===== src/rtl/regfile_wb_arbiter.sv =====
// Shares the register file write port between the ALU (A) and load (B) writeback sources.
// Build option WB_BYPASS_EN adds two forwarding lookups over the buffers and output stage.
module regfile_wb_arbiter #(
    parameter int DATA_W   = 64,
    parameter int ADDR_W   = 5,
    parameter int ZERO_REG = 31
) (
    input  logic              clk,
    input  logic              reset,
    // Valid/ready: a word moves when valid and ready are both high at a posedge.
    // ready depends only on buffer state and the current grant, never on valid.
    input  logic              a_valid,
    output logic              a_ready,
    input  logic [ADDR_W-1:0] a_reg,
    input  logic [DATA_W-1:0] a_data,
    input  logic              b_valid,
    output logic              b_ready,
    input  logic [ADDR_W-1:0] b_reg,
    input  logic [DATA_W-1:0] b_data,
    output logic              reg_write,
    output logic [ADDR_W-1:0] write_register,
    output logic [DATA_W-1:0] write_data,
    output logic [31:0]       pending_mask
`ifdef WB_BYPASS_EN
    ,
    input  logic [ADDR_W-1:0] fwd_reg1,
    input  logic [ADDR_W-1:0] fwd_reg2,
    output logic              fwd_hit1,
    output logic              fwd_hit2,
    output logic [DATA_W-1:0] fwd_data1,
    output logic [DATA_W-1:0] fwd_data2
`endif
);

    localparam logic [ADDR_W-1:0] ZERO_IDX = ADDR_W'(ZERO_REG);

    logic              a_full, b_full;
    logic [ADDR_W-1:0] a_reg_q, b_reg_q;
    logic [DATA_W-1:0] a_data_q, b_data_q;
    logic              a_older;   // meaningful only while both buffers are full
    logic              rr_b;      // round-robin pointer: 0 favours A, 1 favours B

    logic both_full, same_reg, grant_a, grant_b, a_cap, b_cap;

    always_comb begin
        both_full = a_full & b_full;
        same_reg  = (a_reg_q == b_reg_q);
        grant_a   = 1'b0;
        grant_b   = 1'b0;
        if (both_full) begin
            // Same destination: age decides so the regfile sees writes in order.
            grant_a = same_reg ? a_older : ~rr_b;
            grant_b = ~grant_a;
        end else begin
            grant_a = a_full;
            grant_b = b_full;
        end
    end

    assign a_ready = ~a_full | grant_a;
    assign b_ready = ~b_full | grant_b;
    assign a_cap   = a_valid & a_ready & (a_reg != ZERO_IDX);
    assign b_cap   = b_valid & b_ready & (b_reg != ZERO_IDX);

    always_ff @(posedge clk) begin
        if (reset) begin
            a_full         <= 1'b0;
            b_full         <= 1'b0;
            a_reg_q        <= '0;
            b_reg_q        <= '0;
            a_data_q       <= '0;
            b_data_q       <= '0;
            a_older        <= 1'b0;
            rr_b           <= 1'b0;
            reg_write      <= 1'b0;
            write_register <= '0;
            write_data     <= '0;
        end else begin
            if (a_cap) begin
                a_full   <= 1'b1;
                a_reg_q  <= a_reg;
                a_data_q <= a_data;
            end else if (grant_a) begin
                a_full <= 1'b0;
            end
            if (b_cap) begin
                b_full   <= 1'b1;
                b_reg_q  <= b_reg;
                b_data_q <= b_data;
            end else if (grant_b) begin
                b_full <= 1'b0;
            end
            // A fresh capture is always the younger entry; B is older on a tie.
            if (a_cap) begin
                a_older <= 1'b0;
            end else if (b_cap) begin
                a_older <= 1'b1;
            end
            if (both_full && !same_reg) begin
                rr_b <= grant_a;
            end
            reg_write <= grant_a | grant_b;
            if (grant_a) begin
                write_register <= a_reg_q;
                write_data     <= a_data_q;
            end else if (grant_b) begin
                write_register <= b_reg_q;
                write_data     <= b_data_q;
            end
        end
    end

    always_comb begin
        pending_mask = '0;
        if (a_full) begin
            pending_mask[a_reg_q] = 1'b1;
        end
        if (b_full) begin
            pending_mask[b_reg_q] = 1'b1;
        end
        if (reg_write) begin
            pending_mask[write_register] = 1'b1;
        end
        pending_mask[ZERO_REG] = 1'b0;
    end

`ifdef WB_BYPASS_EN
    // Later matches overwrite earlier ones, so candidates are visited oldest first.
    function automatic logic [DATA_W:0] fwd_lookup(input logic [ADDR_W-1:0] r);
        logic [DATA_W:0] hit;
        hit = '0;
        if (r != ZERO_IDX) begin
            if (reg_write && write_register == r) hit = {1'b1, write_data};
            if (a_older) begin
                if (a_full && a_reg_q == r) hit = {1'b1, a_data_q};
                if (b_full && b_reg_q == r) hit = {1'b1, b_data_q};
            end else begin
                if (b_full && b_reg_q == r) hit = {1'b1, b_data_q};
                if (a_full && a_reg_q == r) hit = {1'b1, a_data_q};
            end
        end
        return hit;
    endfunction

    logic [DATA_W:0] fwd1, fwd2;

    always_comb begin
        fwd1 = fwd_lookup(fwd_reg1);
        fwd2 = fwd_lookup(fwd_reg2);
    end

    assign fwd_hit1  = fwd1[DATA_W];
    assign fwd_data1 = fwd1[DATA_W-1:0];
    assign fwd_hit2  = fwd2[DATA_W];
    assign fwd_data2 = fwd2[DATA_W-1:0];
`endif

endmodule


===== config.mk =====
export PLATFORM = asap7
export DESIGN_NAME = regfile_wb_arbiter
export DESIGN_NICKNAME = d
export VERILOG_FILES = /design/src/rtl/regfile_wb_arbiter.sv
export SDC_FILE = /design/constraint.sdc
export NUM_CORES = 1
export LEC_CHECK = 0
export ABC_CLOCK_PERIOD_IN_PS = 496
export BUFFER_PORTS_ARGS = -buffer_cell BUFx2_ASAP7_75t_R
export CORE_UTILIZATION = 51
export CORNER = WC
export DETAILED_ROUTE_END_ITERATION = 8
export GPL_TIMING_DRIVEN = 0
export PLACE_DENSITY = 0.89
export SLEW_MARGIN = 15
export SYNTH_ARGS = -nofsm -noshare
export SYNTH_HDL_FRONTEND = slang
export SYNTH_SLANG_ARGS = --single-unit

===== constraint.sdc =====
# times in ps, capacitances in fF
create_clock -name clk -period 496 [get_ports clk]
set_input_delay 24.8 -clock clk [delete_from_list [all_inputs] [get_ports clk]]
set_output_delay 24.8 -clock clk [all_outputs]
set_load 0.5 [all_outputs]

==> results of run 1 <==
-- power groups by stage --
stage | combinational [mW] | clock (mW) | sequential (mW)
3_5_place_dp | 0.219 | 0 | 0.463
3_3_place_gp | 0.216 | 0 | 0.463
6_report | 0.285 | 0.301 | 0.451
2_1_floorplan | 0.167 | 0 | 0.462
4_1_cts | 0.249 | 0.298 | 0.451
5_1_grt | 0.294 | 0.312 | 0.452
-- layer usage --
| layer | up-vias | global-route usage | part of all wire |
|---|---|---|---|
| M1 | 5659 | - | - |
| M2 | 7992 | 0.302 | 0.29 |
| M3 | 1663 | 0.296 | 0.49 |
| M4 | 303 | 0.0334 | 0.16 |
| M5 | 2 | 0.0377 | 0.058 |
| M6 | 0 | 0 | 0 |
| M7 | - | 0.00132 | 0 |
-- timing repair --
| item | 4_1_cts | 5_1_grt |
|---|---|---|
| gates cloned | 3 | 10 |
| setup endpoints to repair | 240 | 241 |
| setup buffers | 34 | 52 |
| pin swaps | 63 | 88 |
| resized for setup | 130 | 194 |
| hold endpoints to repair | 141 | 108 |
| hold buffers | 179 | 130 |
-- worst max path at each step --
stage | slack, ps | end | cells past startpoint
after detailed placement | -65 | a_reg_q[3]$_SDFFE_PP0P_ | 10
after global placement | -58 | a_data_q[62]$_SDFFE_PP0P_ | 10
after CTS | -68 | b_ready | 9
final | -85 | write_data[45]$_SDFFE_PP0P_ | 9
after global routing | -87 | write_data[45]$_SDFFE_PP0P_ | 9
after floorplan | -5 | b_reg_q[2]$_SDFFE_PP0P_ | 9
-- area by class of cell --
| type | instances | area, µm² | share of cell area |
|---|---|---|---|
| buffer | 212 | 20.5 | 0.0933 |
| clock buffer | 40 | 5.67 | 0.0259 |
| inverter | 220 | 10.2 | 0.0466 |
| multi-input combinational | 619 | 64.5 | 0.294 |
| sequential | 212 | 61.8 | 0.282 |
| tap | 130 | 3.79 | 0.0173 |
| tie | 1 | 0.0437 | 0.000200 |
| timing repair buffer | 650 | 52.8 | 0.241 |
-- placed cells by master (no fill, tap or decap), types with 2 or more instances in the layout --
cell,count
AO22x1,13
BUFx3,72
INVx5,2
AND2x2,2
BUFx4f,10
AND4x1,6
BUFx4,3
AO22x2,3
AND3x4,8
INVx8,2
BUFx8,24
OA21x2,2
INVx1,205
INVx4,3
NOR2x2,4
BUFx2,708
BUFx6f,60
AND2x4,2
AOI21x1,3
BUFx12f,25
NOR2x1,6
XNOR2x2,5
OA211x2,138
AO21x1,94
AO221x1,7
AO32x1,78
AND3x2,4
XOR2x2,4
AND3x1,21
OR3x1,210
DFFHQNx1,212
INVx2,7
-- worst max-delay path: stages (launching register included) --
cell and delay (ps):
DFFHQNx1 111, XOR2x2 52, OR5x1 77, BUFx3 40
BUFx6f 27, AO32x2 73, BUFx4f 49, OR3x1 51
AO32x1 53, BUFx2 32
-- registers in the layout (all words and copies together) (netlist names) --
signal          count
rr_b                1
a_older             1
write_data         64
reg_write           1
a_data_q           64
b_full              1
b_data_q           64
a_reg_q             5
a_full              1
write_register      5
b_reg_q             5
-- metrics by stage --
step                TNS, ps  instances  hold WS (ps)
floorplan              -396       1368          16.1
finish               -13599       2084          2.82
detailed placement   -10014       1742          52.2
CTS                  -10665       1972       0.00558
global route         -14949       2084         -1.92
global placement      -9023       1742          52.4
-- cells by family after synthesis --
kind of cell / share of synthesized area
xor+xnor: 0.0102
buf+inv: 0.214
compound gates: 0.239
other cells: 0.000275
simple gates: 0.148
flops: 0.389
==> results.py, run 1 <==
metrics = {
    "route": {
        "route.detailed.drc": 0,
        "drt-initial-drc-count": 410,
        "drtAntennaViolNets": 0,
        "dr.pass1.iters": 6,
        "totalWireLength_um": 5190,
        "dr_wl_m4_um": 810,
        "wl_per_cell_um": 2.49,
        "via_count": 15600,
        "avgViaCountPerCell": 7.49,
        "drt-m2-wl_um": 1510,
        "wl_m3_um": 2570,
    },
    "cells_and_area": {
        "fin_util": 0.710,
        "syn2layout_area_growth_pct": 37.8,
        "final_layout_size_suffix_gt1_frac": 0.560,
        "diodes": 0,
        "finalInstanceArea_um2": 219,
        "num-fill-cells": 1234,
        "final_nets": 2084,
    },
    "critical_path": {
        "crit_type": "register to register",
        "crit_required_ps": 629,
        "timing.rr.start": "a_reg_q[1]$_SDFFE_PP0P_",
        "worst_setup_path_end_kind": "register",
        "crit_fanout": 10,
        "worstPathArrival_ps": 715,
        "rrSetupSlack_ps": -85,
        "reg2regPathDepth": 9,
        "crit_start": "a_reg_q[1]$_SDFFE_PP0P_",
        "r2r_end": "write_data[45]$_SDFFE_PP0P_",
        "start_kind": "register",
    },
    "floorplanning": {
        "die-area_um2": 386,
        "ioPinCount": 246,
        "initial_core_util": 0.515,
        "coreArea_um2": 309,
        "fp-row-count": 65,
        "dieWidth_um": 19.7,
        "fp.dieH_um": 19.7,
    },
    "timing": {
        "period_needed_ps": 581,
        "maxSlewViolCount": 0,
        "setup_viol": 233,
        "tightest_slew_ps": 103,
        "skew_ps": 12.0,
        "relSlewSlack": 0.678,
        "setup_ws_ps": -85.2,
        "grt_setup_unrepaired": "true",
        "max_freq_ghz": 1.72,
        "period_share": 1.17,
        "hold_violations": 0,
    },
    "placed_design": {
        "portBuffers": 244,
        "post-place-ws_ps": -65.1,
        "dpl_cell_area_um2": 181,
        "dp_hpwl_um": 3060,
        "gp_congestion": 0.570,
    },
    "synth": {
        "synthesis.area_um2": 159,
        "syn_area_per_cell_um2": 0.116,
        "synth_flop_cell": "DFFHQNx1",
        "synth_area_leader_cell": "DFFHQNx1",
        "syn-instance-count": 1368,
        "synth_area_leaders": "DFFHQNx1 (39%), BUFx2 (13%), OR3x1 (12%)",
        "ys_types": 30,
        "yosys.area.top_type_share": 0.389,
        "ys_async_sr_fraction": 0,
        "synth_nets": 1510,
        "synth.most_common_cell": "BUFx2",
        "ys_top_cells_by_count": "BUFx2 (274), INVx1 (220), DFFHQNx1 (212), OR3x1 (210), OA211x2 (138)",
        "yosys_warnings": 1,
        "yosysSeqAreaShare": 0.389,
        "yosys_register_bits": 212,
    },
    "worst_hold_path": {
        "min_path_type": "primary input to register",
        "hold_depth": 5,
        "min-delay-start": "b_data[29]",
        "whs_endpoint": "b_data_q[29]$_SDFFE_PP0P_",
    },
    "clock_network": {
        "clockBufferDepth": 3,
        "cts_max_level": 1,
        "cts_root_buf": "BUFx4",
        "path_clk_slew_ps": 25,
        "clock_sinks": 212,
        "cts_tree": "done",
        "cts_buffers": 26,
        "clock_latency_ps": 143,
    },
    "power_and_ir_drop": {
        "switching_share": 0.259,
        "vdd_drop_max_mv": 2.02,
        "total_power_mw": 1.04,
        "powerDensity_mw_per_mm2": 4730,
        "p_comb_frac": 0.275,
        "p_int_mw": 0.766,
        "p_sw_mw": 0.268,
        "p_seq_frac": 0.435,
        "leakage_nw": 3070,
        "clockPowerShare": 0.290,
    },
    "global_route": {
        "overflow": 0,
        "grt_pass1_vias": 13700,
        "grt_max_degree": 13,
        "grt_usage": 0.138,
        "grt_pass1_wl_um": 6850,
    },
    "run_status": {
        "violations": "setup timing",
        "status": "finished with violations",
    },
    "run": {
        "maxCapViolations": 0,
    },
}
Power figures use the tool's default switching activity.
==> run 2: changes to the inputs <==
CELL_PAD_IN_SITES_DETAIL_PLACEMENT = 2   (was not set)
CELL_PAD_IN_SITES_GLOBAL_PLACEMENT = 2   (was not set)
CORE_UTILIZATION = 31   (was 51)
PLACE_DENSITY = 0.87   (was 0.89)
==> results.py, run 2 (synthesis results as in run 1) <==
metrics = {
    "critical_path": {
        "worstPathArrival_ps": 679,
        "crit_required_ps": 607,
        "start_kind": "register",
        "crit_fanout": 10,
        "crit_type": "register to register",
        "rrSetupSlack_ps": -72,
        "worst_setup_path_end_kind": "register",
    },
    "clock_network": {
        "clock_latency_ps": 122,
        "path_clk_slew_ps": 25,
        "cts_root_buf": "BUFx8",
        "cts_max_level": 1,
        "clockBufferDepth": 3,
        "cts_tree": "done",
        "cts_buffers": 15,
        "clock_sinks": 212,
    },
    "floorplanning": {
        "die-area_um2": 608,
        "fp-row-count": 83,
        "fp.dieH_um": 24.7,
        "coreArea_um2": 506,
        "ioPinCount": 246,
        "dieWidth_um": 24.7,
        "initial_core_util": 0.314,
    },
    "cells_and_area": {
        "syn2layout_area_growth_pct": 31.7,
        "final_layout_size_suffix_gt1_frac": 0.517,
        "final_nets": 1921,
        "num-fill-cells": 3235,
        "largestRegisters": "a_data_q (64), b_data_q (64), write_data (64)",
        "seqCellArea_um2": 61.8,
        "final_cell_mix": "BUFx2 (568), DFFHQNx1 (212), OR3x1 (210)",
        "diodes": 0,
        "multi_input_area_um2": 64.2,
        "final_common_cell": "BUFx2",
    },
    "placed_design": {
        "post-place-ws_ps": -80.0,
        "gp_congestion": 0.592,
        "portBuffers": 244,
        "dp_hpwl_um": 3810,
    },
    "route": {
        "drtAntennaViolNets": 0,
        "wl_per_cell_um": 2.89,
        "avgViaCountPerCell": 7.29,
        "route.detailed.drc": 0,
        "drt-initial-drc-count": 375,
        "via_count": 14300,
        "dr.pass1.iters": 4,
        "totalWireLength_um": 5650,
    },
    "power_and_ir_drop": {
        "powerDensity_mw_per_mm2": 5070,
        "total_power_mw": 1.06,
        "leakage_nw": 3040,
        "vdd_drop_max_mv": 2.20,
    },
    "timing": {
        "period_share": 1.15,
        "hold_violations": 0,
        "period_needed_ps": 568,
        "setup_viol": 216,
        "grt_setup_unrepaired": "true",
        "maxSlewViolCount": 0,
        "relSlewSlack": 0.630,
        "max_freq_ghz": 1.76,
        "skew_ps": 11.8,
        "setup_ws_ps": -72.2,
        "tightest_slew_ps": 118,
    },
    "run_status": {
        "violations": "setup timing",
        "status": "finished with violations",
    },
    "run": {
        "maxCapViolations": 0,
    },
    "global_route": {
        "grt_usage": 0.107,
        "overflow": 0,
        "grt_pass1_wl_um": 8140,
        "grt_max_degree": 22,
        "grt_pass1_vias": 13900,
    },
    "worst_hold_path": {
        "min_path_type": "primary input to register",
    },
}
run 2: changes by cell type in the layout (fill, tap and decap cells not counted), sizes merged:
cell,change
INV,+2
CKINVDC,+1
BUF,-169
run 2: cell type report:
class,instances,area share
Timing Repair Buffer,506,0.202
Sequential cell,212,0.295
Buffer,204,0.0945
Multi-Input combinational cell,619,0.306
Clock buffer,23,0.0275
Tap cell,166,0.0231
Inverter,220,0.0478
Tie cell,1,0.000209
Clock inverter,3,0.00299
run 2: path summary, 6_finish.rpt:
kind                                                 start                     endpoint  depth (start not counted)
worst min register to register  write_data[5]$_SDFFE_PP0P_   write_data[5]$_SDFFE_PP0P_                          2
worst max-delay path               b_reg_q[2]$_SDFFE_PP0P_  write_data[55]$_SDFFE_PP0P_                         10
worst min-delay path                            b_data[34]    b_data_q[34]$_SDFFE_PP0P_                          4
worst max register to register     b_reg_q[2]$_SDFFE_PP0P_  write_data[55]$_SDFFE_PP0P_                         10
run 2: through the flow:
step | area [µm²] | hold WS (ps) | TNS [ps] | instances | utilization
detailed placement | 182 | 50.5 | -12653 | 1778 | 0.360
finish | 210 | 3.11 | -11800 | 1954 | 0.414
global placement | 182 | 50.8 | -11991 | 1778 | 0.360
CTS | 206 | 0.0539 | -8909 | 1930 | 0.407
global route | 210 | 0.0339 | -14025 | 1954 | 0.414
floorplan | 159 | 16.1 | -396 | 1368 | -
run 2: metal layers:
metal | routed length, µm | track usage | vias up
M1 | - | - | 5329
M2 | 2170 | 0.237 | 7955
M3 | 2840 | 0.231 | 801
M4 | 453 | 0.0252 | 163
M5 | 185 | 0.0247 | 2
M6 | 0 | 0 | 0
M7 | 0 | 0 | -
run 2: worst max-delay path, cell delays in order (launching register included):
cell	delay [ps]
DFFHQNx1	89
BUFx6f	37
XOR2x1	36
OR5x1	68
BUFx3	37
BUFx6f	27
AO32x2	79
BUFx4f	52
OR3x1	49
AO32x1	48
BUFx2	30
run 2: report_power, final:
group | leakage (nW) | total, mW | internal [mW] | switching (mW)
Sequential | 590 | 0.451 | 0.440 | 0.0107
Combinational | 2320 | 0.262 | 0.147 | 0.113
Clock | 131 | 0.348 | 0.194 | 0.154
run 2: repair_timing:
action / CTS / global route
gates cloned: 15 / 0
setup endpoints to repair: 240 / 243
pin swaps: 81 / 88
hold buffers: 134 / 27
resized for setup: 219 / 105
hold endpoints to repair: 104 / 26
setup buffers: 65 / 32
==> run 3: changes to the inputs <==
==> constraint.sdc (replaced) <==
# times in ps, capacitances in fF
create_clock -name clk -period 496 [get_ports clk]
set_input_delay 74.4 -clock clk [delete_from_list [all_inputs] [get_ports clk]]
set_output_delay 74.4 -clock clk [all_outputs]
set_load 0.5 [all_outputs]
==> results.py, run 3 (synthesis results as in run 1) <==
metrics = {
    "run_status": {
        "status": "finished with violations",
        "violations": "setup timing",
    },
    "timing": {
        "skew_ps": 13.0,
        "setup_tns_ps": -16859,
        "relSlewSlack": 0.604,
        "grt_setup_unrepaired": "true",
        "maxSlewViolCount": 0,
        "setup_ws_ps": -99.6,
        "period_needed_ps": 596,
        "max_freq_ghz": 1.68,
        "period_share": 1.20,
        "tightest_slew_ps": 127,
        "setup_viol": 242,
        "hold_violations": 0,
    },
    "floorplanning": {
        "initial_core_util": 0.314,
        "fp.dieH_um": 24.7,
        "ioPinCount": 246,
        "fp-row-count": 83,
        "dieWidth_um": 24.7,
        "die-area_um2": 608,
        "coreArea_um2": 506,
    },
    "route": {
        "drt-initial-drc-count": 383,
        "totalWireLength_um": 5350,
        "route.detailed.drc": 0,
        "wl_per_cell_um": 2.93,
        "via_count": 13500,
        "avgViaCountPerCell": 7.41,
        "drtAntennaViolNets": 0,
        "dr.pass1.iters": 4,
    },
    "critical_path": {
        "reg2regPathDepth": 12,
        "cp_num_cells": 12,
        "rrSetupSlack_ps": -100,
        "worst_setup_path_end_kind": "register",
        "crit_family": "buffers and inverters",
        "path_cells": "BUFx6f -> XOR2x1 -> OR5x1 -> BUFx3 -> AO22x2 -> BUFx6f -> BUFx12f -> NOR2x2 -> BUFx6f -> BUFx6f -> OA211x2 -> BUFx2",
        "worst-path-buf-inv": 7,
        "worstPathArrival_ps": 694,
        "r2r_end": "b_data_q[31]$_SDFFE_PP0P_",
        "cpMostUsedCell": "BUFx6f",
        "crit_start": "b_reg_q[2]$_SDFFE_PP0P_",
        "critPathCapture": "b_data_q[31]$_SDFFE_PP0P_",
        "timing.rr.start": "b_reg_q[2]$_SDFFE_PP0P_",
        "slowest_delay_ps": 90,
        "cp_slowest_cell": "DFFHQNx1",
        "crit_required_ps": 594,
        "start_kind": "register",
        "crit_type": "register to register",
        "crit_fanout": 10,
    },
    "cells_and_area": {
        "diodes": 0,
        "num-fill-cells": 3133,
        "final_cell_mix": "BUFx2 (427), DFFHQNx1 (212), OR3x1 (210)",
        "seqCellArea_um2": 61.8,
        "instances_no_fill": 1823,
        "multi_input_area_um2": 64.9,
        "finalInstanceArea_um2": 200,
        "final_nets": 1790,
        "final_layout_size_suffix_gt1_frac": 0.486,
        "largestRegisters": "a_data_q (64), b_data_q (64), write_data (64)",
        "syn2layout_area_growth_pct": 26.0,
        "final_common_cell": "BUFx2",
    },
    "clock_network": {
        "clock_sinks": 212,
        "clock_latency_ps": 122,
        "path_clk_slew_ps": 23,
        "cts_tree": "done",
        "cts_buffers": 15,
        "clockBufferDepth": 3,
        "cts_max_level": 1,
        "cts_root_buf": "BUFx8",
    },
    "global_route": {
        "overflow": 0,
        "grt_pass1_wl_um": 7590,
        "grt_usage": 0.100,
        "grt_max_degree": 22,
        "grt_pass1_vias": 13200,
    },
    "placed_design": {
        "dpl_cell_area_um2": 182,
        "dp.cells": 1778,
        "portBuffers": 244,
        "dp_hpwl_um": 3810,
        "post-place-ws_ps": -90.5,
        "gp_congestion": 0.592,
    },
    "run": {
        "maxCapViolations": 0,
    },
    "power_and_ir_drop": {
        "vdd_drop_max_mv": 2.08,
        "leakage_nw": 2850,
        "powerDensity_mw_per_mm2": 5250,
    },
    "worst_hold_path": {
        "min_path_type": "primary input to register",
    },
}
## run 3: layout make-up
cell class	instances	area share
Multi-Input combinational cell	619	0.324
Sequential cell	212	0.308
Timing Repair Buffer	342	0.145
Buffer	237	0.116
Inverter	220	0.0503
Clock buffer	23	0.0287
Tap cell	166	0.0242
Clock inverter	3	0.00313
Tie cell	1	0.000218
## run 3: how the worst min path moves through the flow
| stage | from | end | cells past startpoint |
|---|---|---|---|
| 6_report | a_valid | a_reg_q[2]$_SDFFE_PP0P_ | 4 |
| 5_1_grt | a_valid | a_reg_q[2]$_SDFFE_PP0P_ | 4 |
| 4_1_cts | a_valid | a_reg_q[2]$_SDFFE_PP0P_ | 4 |
| 3_5_place_dp | reset | a_full$_SDFFE_PP0P_ | 2 |
| 3_3_place_gp | write_data[24]$_SDFFE_PP0P_ | write_data[24]$_SDFFE_PP0P_ | 2 |
| 2_1_floorplan | reset | a_full$_SDFFE_PP0P_ | 1 |
## run 3: power by group
part / internal [mW] / switching (mW) / leakage [nW]
sequential: 0.440 / 0.0104 / 590
clock: 0.194 / 0.154 / 131
combinational: 0.143 / 0.110 / 2130
total: 0.776 / 0.274 / 2850
## run 3: worst min-delay path: stages
cell	delay, ps
BUFx2	19
INVx1	14
NOR2x1	17
AOI221x1	21
## run 3: metal layers
metal  routed length, µm  track usage  vias to the layer above
M1                     -            -                     5067
M2                  2070        0.223                     7506
M3                  2580        0.208                      752
M4                   440       0.0249                      177
M5                   246       0.0292                        4
M6                     0            0                        2
M7                     2            0                        -
## run 3: stage by stage
step | util | hold WS [ps] | power, mW
after floorplan | - | 65.7 | 0.629
after detailed placement | 0.360 | 100 | 0.689
after global routing | 0.396 | 7.68 | 1.08
final | 0.396 | 6.93 | 1.05
after global placement | 0.360 | 98.9 | 0.685
after CTS | 0.388 | 0.774 | 1.05
## run 3: timing repair
item / in CTS / in global routing
endpoints found under the hold margin: 3 / 0
pin swaps: 9 / 100
resized for setup: 127 / 160
hold buffers: 4 / 0
cloned: 0 / 12
endpoints found under the setup margin: 240 / 242
setup buffers: 48 / 36
